[config.mk]
export PLATFORM = asap7
export DESIGN_NAME = sync_fifo_ext
export DESIGN_NICKNAME = d
export VERILOG_FILES = /design/src/rtl/sync_fifo_ext.sv
export SDC_FILE = /design/constraint.sdc
export NUM_CORES = 1
export LEC_CHECK = 0
export BUFFER_PORTS_ARGS = -buffer_cell BUFx3_ASAP7_75t_R
export CAP_MARGIN = 20
export CORE_ASPECT_RATIO = 0.75
export CORE_MARGIN = 3
export CORE_UTILIZATION = 60
export CORNER = BC
export DETAILED_ROUTE_END_ITERATION = 7
export PLACE_DENSITY = 0.78
export SLEW_MARGIN = 40
export SYNTH_ARGS = -nofsm -noshare
export SYNTH_HDL_FRONTEND = slang
export SYNTH_SLANG_ARGS = --single-unit
[constraint.sdc]
# times in ps, capacitances in fF
create_clock -name clk -period 290 [get_ports clk]
set_input_delay 14.5 -clock clk [delete_from_list [all_inputs] [get_ports clk]]
set_output_delay 14.5 -clock clk [all_outputs]
set_load 2 [all_outputs]
[src/rtl/sync_fifo_ext.sv]
// Single-clock FIFO with registered or first-word-fall-through read, exact
// occupancy, programmable almost-full/almost-empty thresholds and sticky error flags.
module sync_fifo_ext #(
  parameter int unsigned WIDTH     = 8,
  parameter int unsigned PTR       = 4,
  parameter int unsigned DEPTH     = 16,
  parameter int unsigned AFULL_TH  = 12,
  parameter int unsigned AEMPTY_TH = 2,
  parameter int unsigned FWFT      = 0
) (
  input  logic             clk,
  input  logic             reset_,
  input  logic             wren,
  input  logic [WIDTH-1:0] datain,
  input  logic             rden,
  input  logic             clr_err,
  output logic [WIDTH-1:0] dataout,
  output logic             wrfull,
  output logic             rdempty,
  output logic             almost_full,
  output logic             almost_empty,
  output logic [PTR:0]     usedw,
  output logic             ovf,
  output logic             udf
);

  localparam int unsigned UW = PTR + 1;

  logic [WIDTH-1:0] mem_q [DEPTH];
  logic [WIDTH-1:0] mem_d [DEPTH];
  logic [PTR-1:0]   wr_ptr_q, wr_ptr_d;
  logic [PTR-1:0]   rd_ptr_q, rd_ptr_d;
  logic [UW-1:0]    usedw_q, usedw_d;
  logic             ovf_q, ovf_d;
  logic             udf_q, udf_d;
  logic [WIDTH-1:0] dataout_q, dataout_d;
  logic             rd_acc, wr_acc;

  // All status flags decode the registered occupancy only.
  assign wrfull       = (usedw_q == UW'(DEPTH));
  assign rdempty      = (usedw_q == '0);
  assign almost_full  = (usedw_q >= UW'(AFULL_TH));
  assign almost_empty = (usedw_q <= UW'(AEMPTY_TH));
  assign usedw        = usedw_q;
  assign ovf          = ovf_q;
  assign udf          = udf_q;
  assign dataout      = dataout_q;

  always_comb begin
    mem_d     = mem_q;
    wr_ptr_d  = wr_ptr_q;
    rd_ptr_d  = rd_ptr_q;
    dataout_d = dataout_q;

    rd_acc = rden & ~rdempty;
    wr_acc = wren & (~wrfull | rd_acc);

    if (wr_acc) begin
      mem_d[wr_ptr_q] = datain;
      wr_ptr_d        = wr_ptr_q + PTR'(1);
    end
    if (rd_acc) begin
      rd_ptr_d = rd_ptr_q + PTR'(1);
    end

    usedw_d = usedw_q + UW'(wr_acc) - UW'(rd_acc);

    // Error set takes priority over clear in the same cycle.
    ovf_d = (wren & ~wr_acc) | (ovf_q & ~clr_err);
    udf_d = (rden & ~rd_acc) | (udf_q & ~clr_err);

    // FWFT presents the next head (including a word written this edge); when the
    // FIFO drains, the last popped word is held. Full-rate read+write never aliases
    // because the head has already advanced past the rewritten slot.
    if (FWFT != 0) begin
      if (usedw_d != '0) begin
        dataout_d = mem_d[rd_ptr_d];
      end
    end else if (rd_acc) begin
      dataout_d = mem_q[rd_ptr_q];
    end
  end

  always_ff @(posedge clk) begin
    if (!reset_) begin
      wr_ptr_q  <= '0;
      rd_ptr_q  <= '0;
      usedw_q   <= '0;
      ovf_q     <= 1'b0;
      udf_q     <= 1'b0;
      dataout_q <= '0;
    end else begin
      wr_ptr_q  <= wr_ptr_d;
      rd_ptr_q  <= rd_ptr_d;
      usedw_q   <= usedw_d;
      ovf_q     <= ovf_d;
      udf_q     <= udf_d;
      dataout_q <= dataout_d;
    end
  end

  // Storage is not reset, but a reset cycle must not write.
  always_ff @(posedge clk) begin
    if (reset_) begin
      mem_q <= mem_d;
    end
  end

endmodule

==> results of run 1 <==
-- synthesized netlist by cell type, drive strengths merged (9+ instances only) --
master and instances:
NAND2 93, DFFHQN 151, AND4 13, OA211 33, OR3 24, AND2 49
BUF 68, AND3 13, NOR2 84, INV 60, OA21 50, AO21 115
AOI221 16, XNOR2 9
-- kinds of logic (layout without fill, tap and decap cells) --
group	Yosys count	after routing	synth area share [%]
DFF	151	151	41.1
AOI/OAI and AO/OA	229	229	23.0
buffers and inverters	128	157	10.1
adders and majority gates	1	1	0.191
xor gates and xnor gates	9	9	1.38
and+or+nand+nor	285	285	24.2
-- worst register-to-register path, stage by stage (launching register included) --
cell and delay [ps]:
DFFHQNx1 48, AND4x2 48, AO21x2 25, OA211x2 22, NOR2x1 11, FAx1 29
NOR2x1 11, AO32x1 24, XNOR2x2 21, AND2x2 14
-- cell type report --
cell class                      count  share of cell area, %
Inverter                           60                   2.34
Sequential cell                   151                   39.0
Multi-Input combinational cell    524                   46.3
Clock inverter                      6                  0.465
Timing Repair Buffer               66                   4.82
Tap cell                           82                   2.12
Clock buffer                       25                   4.94
-- per-layer routing --
layer,track usage [%],vias to the layer above,wire length (um)
M7,0,-,0
M6,0,0,0
M5,1.59,0,48
M4,1.93,40,228
M3,12.6,382,959
M2,15.7,3774,822
M1,-,2715,-
-- sequential cells by signal (all words and copies together) (netlist names) --
name      cells
udf           1
mem_q       128
dataout       8
ovf           1
rd_ptr_q      4
wr_ptr_q      4
usedw         5
-- how the worst max path moves through the flow --
stage	from	end	slack (ps)	cells after the start
after floorplan	usedw[1]	usedw[4]	20	10
after global placement	usedw[0]	usedw[4]	30	9
after detailed placement	usedw[0]	usedw[4]	26	9
after CTS	usedw[0]	usedw[4]	30	9
after global routing	usedw[0]	usedw[4]	23	9
final	usedw[0]	usedw[4]	30	9
-- power groups by stage --
stage	Combinational (mW)	Sequential, mW	Clock, mW
after floorplan	0.825	1.14	0
after global placement	0.896	1.15	0
after detailed placement	0.907	1.15	0
after CTS	0.925	1.13	0.882
after global routing	0.965	1.14	0.906
final	0.925	1.13	0.879
-- timing repair --
item | 4_1_cts | 5_1_grt
setup endpoints to repair | 0 | 0
hold buffers | 27 | 0
gates resized for setup | 0 | 0
endpoints found under the hold margin | 151 | 0
==> flow_summary_export.csv, run 1 <==
group,metric,value,unit
sta,whs,0.958,ps
worst_hold_path,hold_path_end,"wr_ptr_q[0]",
finish,finish.instance_area,113,um^2
critical_path,r2r_slack,30,ps
critical_path,r2r_start,"usedw[0]",
synth,synth_warnings,1,
critical_path,worst-r2r-cell-count,9,
critical_path,cp.buffers_inverters,0,
outcome,status,"finished, final reports clean",
sta,fin_crit,260,ps
power_and_ir_drop,powerDensity,26000,nW/um^2
finish,fillerInstances,782,
sta,slew_headroom,55.9,%
sta,finalWorstSetupSlack,29.8,ps
sta,hold_violations,0,
cts,clkTransAtPathRegs,13,ps
finish,final-instance-count-excl-fill,914,
sta,clock-skew-final,4.80,ps
finish,utilization,66.2,%
placement,io_buffers,31,
critical_path,slowest_stage,"DFFHQNx1",
cts,clock-sinks,151,
critical_path,required,348,ps
placement,place_hpwl,1.36,mm
placement,gp_congestion,0.579,
critical_path,crit_arrival,318,ps
sta,setup_viol,0,
global_routing,grt_pass1_wl,3.20,mm
route,via_per_inst,7.56,
global_routing,gr-total-overflow,0,
cts,cts_tree,"done",
power_and_ir_drop,vdd_ir_drop_max,0.0145,V
synth,yosysUniqueCellTypes,34,
route,avgRoutedWirePerCell,2.25,um
power_and_ir_drop,p_int,2.06,mW
synth,ys_async_sr_fraction,0,%
die,fp.dieW,21.4,um
run,drv_cap,0,
critical_path,worstSetupStartpointType,"register",
global_routing,grt_max_degree,78,
die,die_area,376,um^2
route,dr.first_iter.drc_count,241,
synth,ys_ff_latch,151,
route,ant_nets,0,
sta,tightest_slew,141,ps
sta,max_freq,3840,MHz
power_and_ir_drop,switching_share,29.8,%
critical_path,cp-end-kind,"register",
synth,synth_top_area_share,41.1,%
route,firstDrtPassIters,4,
synth,syn_avg_cell_area,0.133,um^2
cts,h-tree-depth,4,
critical_path,cp_max_fo,11,
critical_path,cp_slowest_stage_delay,48,ps
worst_hold_path,worstHoldPathCells,4,
power_and_ir_drop,clockPowerShare,30.0,%
global_routing,track_usage,6.57,%
critical_path,cp_top_family,"simple AND/OR/NAND/NOR gates",
die,initial_utilization,62.9,%
synth,syn_inst,803,
power_and_ir_drop,combPwrFrac,31.5,%
worst_hold_path,min_path_type,"primary input to register",
die,coreArea,170,um^2
placement,postPlaceCellArea,105,um^2
synth,synth_nets,817,
route,vias,6911,
placement,dp_cells,856,
die,pin_count,32,
finish,final_common_cell,"DFFHQNx1",
cts,cts_buffer_depth,2,
sta,rsz0062_at_grt,"no",
power_and_ir_drop,p_seq_share,38.5,%
synth,syn_area,107,um^2
critical_path,path_cells,"AND4x2, AO21x2, OA211x2, NOR2x1, FAx1, NOR2x1, AO32x1, XNOR2x2, AND2x2",
finish,final-seq-area,44.0,um^2
sta,report.final.slew_viol_count,0,
cts,clock_latency,64,ps
critical_path,timing.rr.end,"usedw[4]",
sta,fin_crit_sh,89.7,%
synth,synth_area_leaders,"DFFHQNx1 41%, AO21x1 7.7%, NAND2x1 7.4%",
finish,final_cell_mix,"150 x DFFHQNx1, 94 x AO21x1, 91 x NAND2x1",
finish,drive_gt1_share,32.2,%
synth,synth_flop_cell,"DFFHQNx1",
critical_path,crit_type,"register to register",
die,num_rows,41,
route,postRouteWirelength,2.06,mm
synth,ys_seq_area_share,41.1,%
cts,root_buffer,"BUFx4",
cts,post-cts-setup-buffers,0,
cts,cts_buffers,17,
power_and_ir_drop,cellLeakagePower,74.5,nW
finish,multi_input_area,52.2,um^2
finish,antenna_cells,0,
power_and_ir_drop,net-switching-power,0.873,mW
sta,fin_tns_setup,0,ps
worst_hold_path,hold_start,"wren",
route,drcViolationCount,0,
critical_path,cp_common_cell,"NOR2x1",
die,chipHeight,17.6,um
finish,nets,834,
synth,yosysTopAreaCell,"DFFHQNx1",
finish,area_growth,5.35,%
power_and_ir_drop,total_power,2.93,mW
placement,pre_cts_ws,26.4,ps
global_routing,grt_pass1_vias,6221,
No activity file was read; power rests on OpenSTA's default activity.
==> run 2: changes to the inputs <==
--- a/config.mk
+++ b/config.mk
@@ -9,10 +9,10 @@
 export CAP_MARGIN = 20
 export CORE_ASPECT_RATIO = 0.75
 export CORE_MARGIN = 3
-export CORE_UTILIZATION = 60
+export CORE_UTILIZATION = 62
 export CORNER = BC
 export DETAILED_ROUTE_END_ITERATION = 7
-export PLACE_DENSITY = 0.78
+export PLACE_DENSITY = 0.8
 export SLEW_MARGIN = 40
 export SYNTH_ARGS = -nofsm -noshare
 export SYNTH_HDL_FRONTEND = slang
==> constraint.sdc (replaced) <==
# times in ps, capacitances in fF
create_clock -name clk -period 270 [get_ports clk]
set_input_delay 13.5 -clock clk [delete_from_list [all_inputs] [get_ports clk]]
set_output_delay 13.5 -clock clk [all_outputs]
set_load 5 [all_outputs]
==> run 2 against run 1 <==
Sequential share of layout area shrank 0.31 points. Global-route usage grew 0.20 points. Cell count rose by 1.3%. Count of clock-buffer cells in the layout grew 1. Non-clock buffer count is 11 higher. Via count increased by 2.3%. Power is 8.9% higher. First-iteration DRC count rose by 16%. Flip-flop and latch count did not move. Design area grew 0.80%. Sequential power is 7% higher. Critical path type unchanged.
==> flow_summary_export.csv, run 2 (synthesis gave the netlist of run 1 again) <==
group,metric,value,unit
placement,place_hpwl,1.38,mm
global_routing,track_usage,6.77,%
placement,gp_congestion,0.565,
sta,fin_tns_setup,0,ps
die,initial_utilization,64.0,%
sta,setup_viol,0,
die,die_area,368,um^2
sta,fin_crit,247,ps
critical_path,timing.rr.end,"usedw[4]",
global_routing,grt_max_degree,55,
sta,max_freq,4050,MHz
run,drv_cap,0,
route,vias,7073,
finish,final_cell_mix,"150 x DFFHQNx1, 94 x AO21x1, 91 x NAND2x1",
critical_path,required,326,ps
die,fp.dieW,21.2,um
global_routing,grt_pass1_wl,3.24,mm
cts,root_buffer,"BUFx4",
power_and_ir_drop,vdd_ir_drop_max,0.0191,V
critical_path,worstSetupStartpoint,"usedw[0]",
sta,tightest_slew,133,ps
critical_path,r2r_start,"usedw[0]",
sta,fin_crit_sh,91.4,%
global_routing,gr-total-overflow,0,
critical_path,cp_max_fo,5,
route,drcViolationCount,0,
die,num_rows,41,
critical_path,cp_common_cell,"NOR2x1",
finish,area_growth,6.19,%
critical_path,crit_type,"register to register",
route,postRouteWirelength,2.09,mm
die,coreArea,167,um^2
finish,drive_gt1_share,33.2,%
critical_path,slowest_stage,"DFFHQNx1",
cts,clock-sinks,151,
cts,cts_buffer_depth,2,
sta,rsz0062_at_grt,"no",
die,pin_count,32,
placement,pre_cts_ws,20.7,ps
critical_path,worstSetupStartpointType,"register",
finish,top_register,"mem_q",
critical_path,cp_slowest_stage_delay,49,ps
worst_hold_path,min_path_type,"primary input to register",
cts,cts_buffers,17,
global_routing,grt_pass1_vias,6324,
cts,post_cts_resized,0,
critical_path,path_cells,"AND4x2, AO21x2, OA211x2, NOR2x1, FAx1, NOR2x1, AO32x1, XNOR2x2, AND2x2",
finish,nets,845,
critical_path,worst-r2r-cell-count,9,
sta,finalWorstSetupSlack,23.3,ps
finish,final_common_cell,"DFFHQNx1",
finish,fillerInstances,780,
route,firstDrtPassIters,4,
critical_path,cp-end-kind,"register",
outcome,status,"finished, final reports clean",
cts,cts_tree,"done",
route,via_per_inst,7.64,
cts,h-tree-depth,4,
route,avgRoutedWirePerCell,2.26,um
placement,io_buffers,31,
route,ant_nets,0,
critical_path,crit_arrival,303,ps
power_and_ir_drop,powerDensity,28100,nW/um^2
power_and_ir_drop,cellLeakagePower,75.7,nW
sta,whs,3.08,ps
finish,largest_reg_flops,128,
sta,clock-skew-final,3.93,ps
route,dr.first_iter.drc_count,280,
finish,antenna_cells,0,
critical_path,endpoint,"usedw[4]",
die,chipHeight,17.4,um
sta,hold_violations,0,
sta,slew_headroom,58.4,%
power_and_ir_drop,total_power,3.20,mW
cts,clkTransAtPathRegs,12,ps
sta,report.final.slew_viol_count,0,
cts,clock_latency,63,ps
critical_path,r2r_slack,23,ps
[run 2: cell types whose count changed in the layout (fill, tap and decap cells not counted), sizes merged]
| cell | change |
|---|---|
| BUF | +12 |
[run 2: power breakdown]
part	total [mW]	internal [mW]	switching, mW
Clock	0.938	0.587	0.350
Combinational	1.04	0.528	0.517
Sequential	1.21	1.09	0.120
[run 2: timing repair]
item | CTS | global route
hold buffers | 28 | 0
endpoints found under the hold margin | 151 | 0
setup buffers | 0 | 0
[run 2: critical path: cells and delay by family (launching register included)]
kind | cells | cell delay [ps]
and+or+nand+nor | 4 | 73
DFF | 1 | 49
AOI/OAI and AO/OA | 3 | 67
adders and majority gates | 1 | 29
xor gates and xnor gates | 1 | 21
[run 2: through the flow]
step	utilization [%]	area, um^2	std cells
floorplan	-	107	803
global placement	63.1	106	866
detailed placement	63.1	106	866
CTS	67.9	114	926
global route	67.9	114	926
finish	67.9	114	926
[run 2: worst min-delay path by stage]
stage                     cells after the start       from     endpoint  slack (ps)
final                                         4       wren  wr_ptr_q[3]           3
after global routing                          4       wren  wr_ptr_q[3]        0.06
after CTS                                     4       wren  wr_ptr_q[3]         0.7
after detailed placement                      4    clr_err          ovf          44
after global placement                        4    clr_err          udf          43
after floorplan                               1  datain[0]   mem_q[104]          17
[run 2: layer usage]
layer  up-vias  GRT usage (%)  routed length [um]
M3         469           13.2                1000
M1        2737              -                   -
M5           0           1.26                  39
M4          46           2.41                 281
M7           -              0                   0
M2        3821           15.9                 772
M6           0              0                   0
[run 2: final cells by class]
type | instances | area [um^2] | area share, %
inverters | 60 | 2.64 | 2.32
multi-input cells | 524 | 52.2 | 45.9
clock buffers | 26 | 5.53 | 4.86
repair buffers | 77 | 6.39 | 5.62
clock inverters | 6 | 0.525 | 0.462
flip-flops and latches | 151 | 44.0 | 38.7
well taps | 82 | 2.39 | 2.10
